**src/rtl/display_pkg.sv**
```systemverilog
// Shared scan-controller types: FSM state encoding and one-hot digit select.
package display_pkg;

  localparam int MAX_DIG = 8;

  typedef enum logic [1:0] {
    S_IDLE  = 2'd0,
    S_BLANK = 2'd1,
    S_LOAD  = 2'd2,
    S_HOLD  = 2'd3
  } scan_state_e;

  function automatic logic [MAX_DIG-1:0] onehot(input logic [2:0] idx);
    onehot = '0;
    onehot[idx] = 1'b1;
  endfunction

endpackage

```
**src/rtl/scan_prescaler.sv**
```systemverilog
// Per-digit hold counter: counts 0..PRESCALE-1 while inc is high, tc on the last count.
module scan_prescaler #(
  parameter int PRESCALE = 3000
) (
  input  logic clk,
  input  logic rstn,
  input  logic clr,
  input  logic inc,
  output logic tc
);

  localparam int CW = $clog2(PRESCALE + 1);

  logic [CW-1:0] count;

  assign tc = (count == CW'(PRESCALE - 1));

  always_ff @(posedge clk or negedge rstn) begin
    if (!rstn)        count <= '0;
    else if (clr)     count <= '0;
    else if (inc)     count <= tc ? '0 : count + CW'(1);
  end

endmodule

```
**src/rtl/display_scan_ctrl.sv**
```systemverilog
// Multiplexed 7-segment scan: BLANK/LOAD/HOLD per digit against an external
// registered-output segment ROM, with a per-frame snapshot of value/blank.
module display_scan_ctrl
  import display_pkg::*;
#(
  parameter int NDIG     = 4,
  parameter int AW       = 4,
  parameter int DW       = 7,
  parameter int PRESCALE = 3000
) (
  input  logic               clk,
  input  logic               rstn,
  input  logic               en,
  input  logic [AW*NDIG-1:0] value,
  input  logic [NDIG-1:0]    blank,
  output logic [AW-1:0]      rom_addr,
  input  logic [DW-1:0]      rom_data,
  output logic [DW-1:0]      seg,
  output logic [NDIG-1:0]    dig,
  output logic               frame_tick
);

  localparam int IW = $clog2(NDIG);

  scan_state_e state, state_nx;

  logic [IW-1:0]      idx, idx_nx;
  logic [AW*NDIG-1:0] value_r;
  logic [NDIG-1:0]    blank_r;
  logic [MAX_DIG-1:0] dig_oh;
  logic               last_dig;
  logic               hold_tc;
  logic               snap, load_seg, advance;

  assign last_dig = (idx == IW'(NDIG - 1));
  assign idx_nx   = last_dig ? '0 : idx + IW'(1);
  assign dig_oh   = onehot(3'(idx));

  scan_prescaler #(.PRESCALE(PRESCALE)) u_hold (
    .clk  (clk),
    .rstn (rstn),
    .clr  (load_seg),
    .inc  (state == S_HOLD),
    .tc   (hold_tc)
  );

  always_ff @(posedge clk or negedge rstn) begin
    if (!rstn) state <= S_IDLE;
    else       state <= state_nx;
  end

  // en low overrides every transition, including the end-of-frame tick.
  always_comb begin
    state_nx = state;
    snap     = 1'b0;
    load_seg = 1'b0;
    advance  = 1'b0;
    if (!en) begin
      state_nx = S_IDLE;
    end else begin
      case (state)
        S_IDLE: begin
          snap     = 1'b1;
          state_nx = S_BLANK;
        end
        S_BLANK: state_nx = S_LOAD;
        S_LOAD: begin
          load_seg = 1'b1;
          state_nx = S_HOLD;
        end
        S_HOLD: begin
          if (hold_tc) begin
            advance  = 1'b1;
            snap     = last_dig;
            state_nx = S_BLANK;
          end
        end
        default: state_nx = S_IDLE;
      endcase
    end
  end

  always_ff @(posedge clk or negedge rstn) begin
    if (!rstn) begin
      idx        <= '0;
      value_r    <= '0;
      blank_r    <= '0;
      rom_addr   <= '0;
      seg        <= '0;
      dig        <= '0;
      frame_tick <= 1'b0;
    end else begin
      frame_tick <= 1'b0;
      if (!en) begin
        dig <= '0;
        seg <= '0;
      end else begin
        if (snap) begin
          value_r <= value;
          blank_r <= blank;
        end
        if (state == S_IDLE) begin
          idx      <= '0;
          rom_addr <= value[AW-1:0];
          dig      <= '0;
        end
        if (load_seg) begin
          seg <= blank_r[idx] ? '0 : rom_data;
          dig <= dig_oh[NDIG-1:0];
        end
        // Wrapping fetches digit 0 from the fresh input, not the stale snapshot.
        if (advance) begin
          dig        <= '0;
          idx        <= idx_nx;
          rom_addr   <= last_dig ? value[AW-1:0] : value_r[AW*idx_nx +: AW];
          frame_tick <= last_dig;
        end
      end
    end
  end

endmodule
```
**config.mk**
```make
export PLATFORM = asap7
export DESIGN_NAME = display_scan_ctrl
export DESIGN_NICKNAME = d
export VERILOG_FILES = /design/src/rtl/display_pkg.sv /design/src/rtl/scan_prescaler.sv /design/src/rtl/display_scan_ctrl.sv
export SDC_FILE = /design/constraint.sdc
export NUM_CORES = 1
export LEC_CHECK = 0
export ABC_AREA = 1
export BUFFER_PORTS_ARGS = -buffer_cell BUFx3_ASAP7_75t_R
export CAP_MARGIN = 20
export CORE_ASPECT_RATIO = 0.6
export CORE_MARGIN = 3
export CORE_UTILIZATION = 40
export CORNER = WC
export DETAILED_ROUTE_END_ITERATION = 7
export GPL_ROUTABILITY_DRIVEN = 0
export GPL_TIMING_DRIVEN = 0
export PLACE_DENSITY = 0.57
export SYNTH_ARGS = -nofsm -noshare
export SYNTH_HDL_FRONTEND = slang
export SYNTH_SLANG_ARGS = --single-unit
export TNS_END_PERCENT = 10
```
**constraint.sdc**
```tcl
# times in ps, capacitances in fF
create_clock -name clk -period 1180 [get_ports clk]
set_clock_uncertainty 15 [all_clocks]
set_input_delay 118 -clock clk [delete_from_list [all_inputs] [get_ports clk]]
set_output_delay 118 -clock clk [all_outputs]
set_load 5 [all_outputs]
```
==> results of run 1 <==
==> worst max-delay path, stage by stage, from the launching register on <==
cell and delay (ps):
DFFASRHQNx1 122, INVx1 64, NOR3x1 35, NAND2x1 34
NOR2x2 50, NAND3x2 66, BUFx6f 51, AOI21x1 25
NOR2x2 19
==> power by group <==
part | total (mW) | switching (mW) | internal, mW
combinational | 0.0276 | 0.0160 | 0.0112
clock | 0.0209 | 0.0113 | 0.00951
sequential | 0.0363 | 0.00262 | 0.0336
total | 0.0848 | 0.0300 | 0.0543
==> final timing paths <==
kind                                  start               to  slack (ps)
max                        u_hold.count[10]       blank_r[3]         666
max in group asynchronous              rstn           seg[0]        1044
min in group asynchronous              rstn  u_hold.count[9]          54
min                               value[14]      value_r[14]          36
min reg2reg                          seg[6]           seg[6]          67
max reg2reg                u_hold.count[10]       blank_r[3]         666
==> Yosys cell counts, types with 2 or more instances <==
cell	n
OR3x1	3
XOR2x2	3
AND2x2	8
OAI22x1	11
AO32x1	2
AND3x1	12
OAI21x1	6
INVx1	63
BUFx2	11
NAND3x2	2
NOR2x1	52
BUFx6f	4
NAND2x1	37
NAND3x1	9
OA21x2	4
DFFASRHQNx1	48
AO21x1	10
NOR2x2	12
AOI21x1	26
==> logic make-up (layout without fill, tap and decap cells) <==
| logic type | Yosys count | count (layout) | share of synthesized area |
|---|---|---|---|
| AOI/OAI and AO/OA | 62 | 62 | 0.1651 |
| xor gates and xnor gates | 3 | 3 | 0.01083 |
| buffers and inverters | 80 | 133 | 0.09682 |
| DFF | 48 | 48 | 0.4096 |
| other | 1 | 48 | 0.0009846 |
| and+or+nand+nor | 139 | 139 | 0.3167 |
==> state kept, by name (all words and copies together), names as in the netlist <==
register      count
idx               2
rom_addr          4
value_r          12
dig               4
seg               7
u_hold.count     12
blank_r           4
state             2
frame_tick        1
==> cell type report <==
type	count	area, um2
well taps	58	1.691
tie cells	48	2.100
flip-flops and latches	48	18.20
repair buffers	45	3.937
inverters	64	2.829
fillers	591	53.19
clock buffers	8	0.8311
multi-input cells	204	21.88
plain buffers	16	1.473
==> cell usage in the layout (no fill, tap or decap), types with 5 or more instances in the layout <==
cell	instances
NOR2x2	12
OAI22x1	11
OAI21x1	6
INVx1	63
AND2x2	8
BUFx4	5
NAND3x1	9
TIEHIx1	48
AOI21x1	26
BUFx2	13
NAND2x1	37
NOR2x1	52
AND3x1	12
AO21x1	10
BUFx3	46
DFFASRHQNx1	48
==> through the flow <==
step	utilization	hold slack, ps	power (mW)	instance area (um2)
floorplan	-	64.68	0.05826	46.48
global placement	0.4910	66.85	0.06480	52.11
detailed placement	0.4910	67.89	0.06502	52.11
CTS	0.4988	33.79	0.08607	52.94
global route	0.4988	30.37	0.08893	52.94
finish	0.4988	35.78	0.08479	52.94
==> metal layers <==
layer  global-route usage  share of wire  vias to the layer above
M5                0.01249          0.040                        0
M3                0.06360           0.38                      117
M2                 0.1022           0.46                     1574
M1                      -              -                     1174
M6                      0              0                        0
M7                      0              0                        -
M4                0.02575           0.11                       28
==> impl_metrics.yaml, run 1 <==
timing:
  max_slew_margin: 0.3051
  worst_pin_slew_ps: 222.4
  setup_ws_ps: 665.7
  setup_viol: 0
  fmax_ghz: 1.944
  post-route-min-period_ps: 514.3
  fin_crit_sh: 0.4358
  finalSetupTns_ps: 0
  hold_violations: 0
  rsz0062_at_grt: "no"
  final_max_slew_viol_count: 0
placed_design:
  portBuffers: 45
  dp_slack_ps: 670.1
  dp_hpwl_um: 727.7
  place_inst: 483
clock_tree:
  ctsResizeCount: 0
  cts_sinks: 48
  postCtsSetupBuffers: 0
  cts_buffer_depth: 2
  cts_buffers: 5
  cts_root_buf: "BUFx4"
  cts_max_level: 2
  clkTransAtPathRegs_ps: 39
  cts_tree: "built"
  hold_buffers: 0
  clk_latency_ps: 83
status:
  outcome: "finished, final reports clean"
die:
  rows: 29
  die_y_um: 14.16
  design.core.area_um2: 106.1
  dieArea_um2: 277.7
  io_pins: 46
  start_util: 0.4186
  die_w_um: 19.61
yosys:
  syn_inst: 333
  yosysWarnings: 1
  ys_seq_area_frac: 0.4096
  yosys.area.top_type_share: 0.4096
  async_flop_share: 1.000
  synth.area.top_cells: "DFFASRHQNx1 41%, NOR2x1 10%, NAND2x1 7.3%"
  synth_seq_cells: 48
  synth_top_area_cell: "DFFASRHQNx1"
  synth_cell_types: 29
  synth_flop_cell: "DFFASRHQNx1"
  netlist_area_um2: 44.43
  synth_area_per_cell_um2: 0.1334
route:
  drt-total-wl_um: 915
  wl_m4_um: 104
  drt_iter0_drc: 53
  drc: 0
  wl_m2_um: 423
  dr.pass1.iters: 4
  viasPerCell: 5.892
  post_drt_wl_per_cell_um: 1.864
  antenna_left: 0
  m3_length_um: 350
  route.vias.total: 2893
grt:
  grt.total_usage: 0.04139
  grt_pass1_wl_mm: 1.448
  grt_max_degree: 49
  grt_overflow: 0
  grt_pass1_vias: 2659
critical_path:
  crit_type: "register to register"
  reg2regPathDepth: 8
  cp-end-kind: "register"
  cp_max_fo: 10
  critPathLaunchType: "register"
  cp.arrival_ps: 554
  crit_required_ps: 1220
final_layout:
  syn_to_final_growth_pct: 19.17
  final_nets: 462
  drive_gt1_frac: 0.2379
  instances_no_fill: 491
  antenna_cells: 0
hold_path:
  hp-class: "primary input to register"
  min_path_cells: 3
pwr:
  peakVddDrop_mv: 0.5304
  power.leakage_nw: 524.2
  p_per_area_nw_per_um2: 1602
job:
  cap_violations: 0
(Power assumes the default switching activity.)
==> inputs of run 2 (changes only) <==
--- a/config.mk
+++ b/config.mk
@@ -15,7 +15,7 @@
 export DETAILED_ROUTE_END_ITERATION = 7
 export GPL_ROUTABILITY_DRIVEN = 0
 export GPL_TIMING_DRIVEN = 0
-export PLACE_DENSITY = 0.57
+export PLACE_DENSITY = 0.59
 export SYNTH_ARGS = -nofsm -noshare
 export SYNTH_HDL_FRONTEND = slang
 export SYNTH_SLANG_ARGS = --single-unit
==> constraint.sdc (replaced) <==
# times in ps, capacitances in fF
create_clock -name clk -period 470 [get_ports clk]
set_clock_uncertainty 15 [all_clocks]
set_input_delay 47 -clock clk [delete_from_list [all_inputs] [get_ports clk]]
set_output_delay 47 -clock clk [all_outputs]
set_load 5 [all_outputs]
==> run 2 against run 1 <==
Effect of this change:
- worst setup slack worse by 640 ps
- clock-buffer cell count is 1 lower
- die area stayed put
- combinational power grew to 2.7 times the previous value
- clock power grew to 2.7 times the previous value
- global-route usage is 0.18 points higher
- register-to-register slack worse by 640 ps
- critical path type unchanged
- critical endpoint is now value_r[12]
- largest power group unchanged
==> impl_metrics.yaml, run 2 (synthesized netlist as in run 1, its figures left out) <==
status:
  outcome: "finished, final reports clean"
critical_path:
  crit_required_ps: 512
  regToRegEndpoint: "value_r[12]"
  crit_type: "register to register"
  critPathLaunchType: "register"
  reg2regPathDepth: 8
  cp.arrival_ps: 491
  cp_max_fo: 10
  cp-end-kind: "register"
  regToRegSetupSlack_ps: 21
  r2r-start: "u_hold.count[8]"
  crit_start: "u_hold.count[8]"
timing:
  final_max_slew_viol_count: 0
  max_slew_margin: 0.2699
  setup_viol: 0
  post-route-min-period_ps: 448.8
  fin_crit_sh: 0.9550
  whs_ps: 1.914
  fmax_ghz: 2.228
  hold_violations: 0
  rsz0062_at_grt: "no"
  worst_pin_slew_ps: 233.6
pwr:
  p_per_area_nw_per_um2: 3903
  peakVddDrop_mv: 1.481
  power.leakage_nw: 588.8
final_layout:
  multi_input_area_um2: 21.88
  finish.utilization: 0.5406
  final_cell_mix: "69 x BUFx2, 62 x INVx1, 52 x NOR2x1"
  antenna_cells: 0
  largestRegisters: "u_hold.count: 12 flops, value_r: 12 flops, seg: 7 flops"
  seq_area_um2: 18.20
  drive_gt1_frac: 0.3313
  post-route-cell-area_um2: 57.37
  num-fill-cells: 607
  layout_commonest_cell: "BUFx2"
  syn_to_final_growth_pct: 29.14
  final_nets: 521
route:
  route.vias.total: 3261
  antenna_left: 0
  viasPerCell: 5.929
  wl_m4_um: 80
  drt_iter0_drc: 66
  drt-total-wl_um: 964
  wl_m2_um: 480
  drc: 0
  dr.pass1.iters: 4
  post_drt_wl_per_cell_um: 1.753
  m3_length_um: 368
clock_tree:
  clkTransAtPathRegs_ps: 41
  cts_sinks: 48
  cts_root_buf: "BUFx4"
  cts_buffers: 5
  clk_latency_ps: 84
  cts_buffer_depth: 2
  cts_tree: "built"
  cts_max_level: 2
die:
  die_y_um: 14.16
  die_w_um: 19.61
  start_util: 0.4186
  rows: 29
  dieArea_um2: 277.7
  io_pins: 46
  design.core.area_um2: 106.1
grt:
  grt_max_degree: 49
  grt.total_usage: 0.04320
  grt_pass1_wl_mm: 1.526
  grt_overflow: 0
  grt_pass1_vias: 2980
job:
  cap_violations: 0
placed_design:
  dp_hpwl_um: 730.7
  portBuffers: 45
  dpl_cell_area_um2: 52.11
hold_path:
  hp-class: "primary input to asynchronous set/reset pin"
==> run 2: changes by cell type in the layout (fill, tap and decap cells not counted), sizes merged <==
cell  delta
BUF     +58
INV      +1
==> run 2: repair_timing <==
action                     in CTS  in global routing
setup endpoints to repair      15                  0
setup buffers                   6                  0
hold buffers                   52                  1
hold endpoints to repair       76                  1
gates resized for setup         1                  0
==> run 2: power breakdown <==
group / leakage [nW] / switching [mW] / total [mW] / internal (mW)
registers: 106 / 0.00657 / 0.0909 / 0.0842
logic: 467 / 0.0424 / 0.0755 / 0.0326
clock network: 15.9 / 0.0305 / 0.0574 / 0.0270
total: 589 / 0.0795 / 0.224 / 0.144
==> run 2: through the flow <==
stage / setup WS (ps) / TNS (ps) / power, mW / std cells
6_report: 21.16 / 0 / 0.2239 / 550
5_1_grt: 1.905 / 0 / 0.2335 / 550
4_1_cts: 23.78 / 0 / 0.2267 / 549
3_5_place_dp: -30.29 / -310.3 / 0.1629 / 483
3_3_place_gp: -32.59 / -338.6 / 0.1624 / 483
2_1_floorplan: 6.468 / 0 / 0.1456 / 380
==> run 2: worst max-delay path by stage <==
stage                   to  slack (ps)
6_report       value_r[12]          21
5_1_grt         blank_r[2]           2
4_1_cts        value_r[12]          24
3_5_place_dp   value_r[12]         -30
3_3_place_gp    value_r[7]         -33
2_1_floorplan   blank_r[3]           6
==> run 2: routing by layer <==
metal,vias to the layer above,part of all wire,GRT usage
M1,1292,-,-
M2,1800,0.50,0.1141
M3,138,0.38,0.06645
M4,31,0.083,0.01837
M5,0,0.036,0.01323
M6,0,0,0
M7,-,0,0
==> run 2: worst max-delay path, stage by stage (launching register included) <==
cell,delay (ps)
DFFASRHQNx1,124
NOR2x1,52
NAND2x1,24
NOR2x1,33
NAND3x2,39
OAI21x1,39
BUFx6f,45
NOR2x1,27
NOR2x2,18
==> run 2: final cells by class <==
| class | instances | share of cell area |
|---|---|---|
| timing repair buffer | 104 | 0.1438 |
| buffer | 16 | 0.02567 |
| clock buffer | 7 | 0.01499 |
| inverter | 64 | 0.04956 |
| sequential | 48 | 0.3172 |
| tie | 48 | 0.03659 |
| multi-input combinational | 204 | 0.3814 |
| clock inverter | 1 | 0.001271 |
| tap | 58 | 0.02948 |
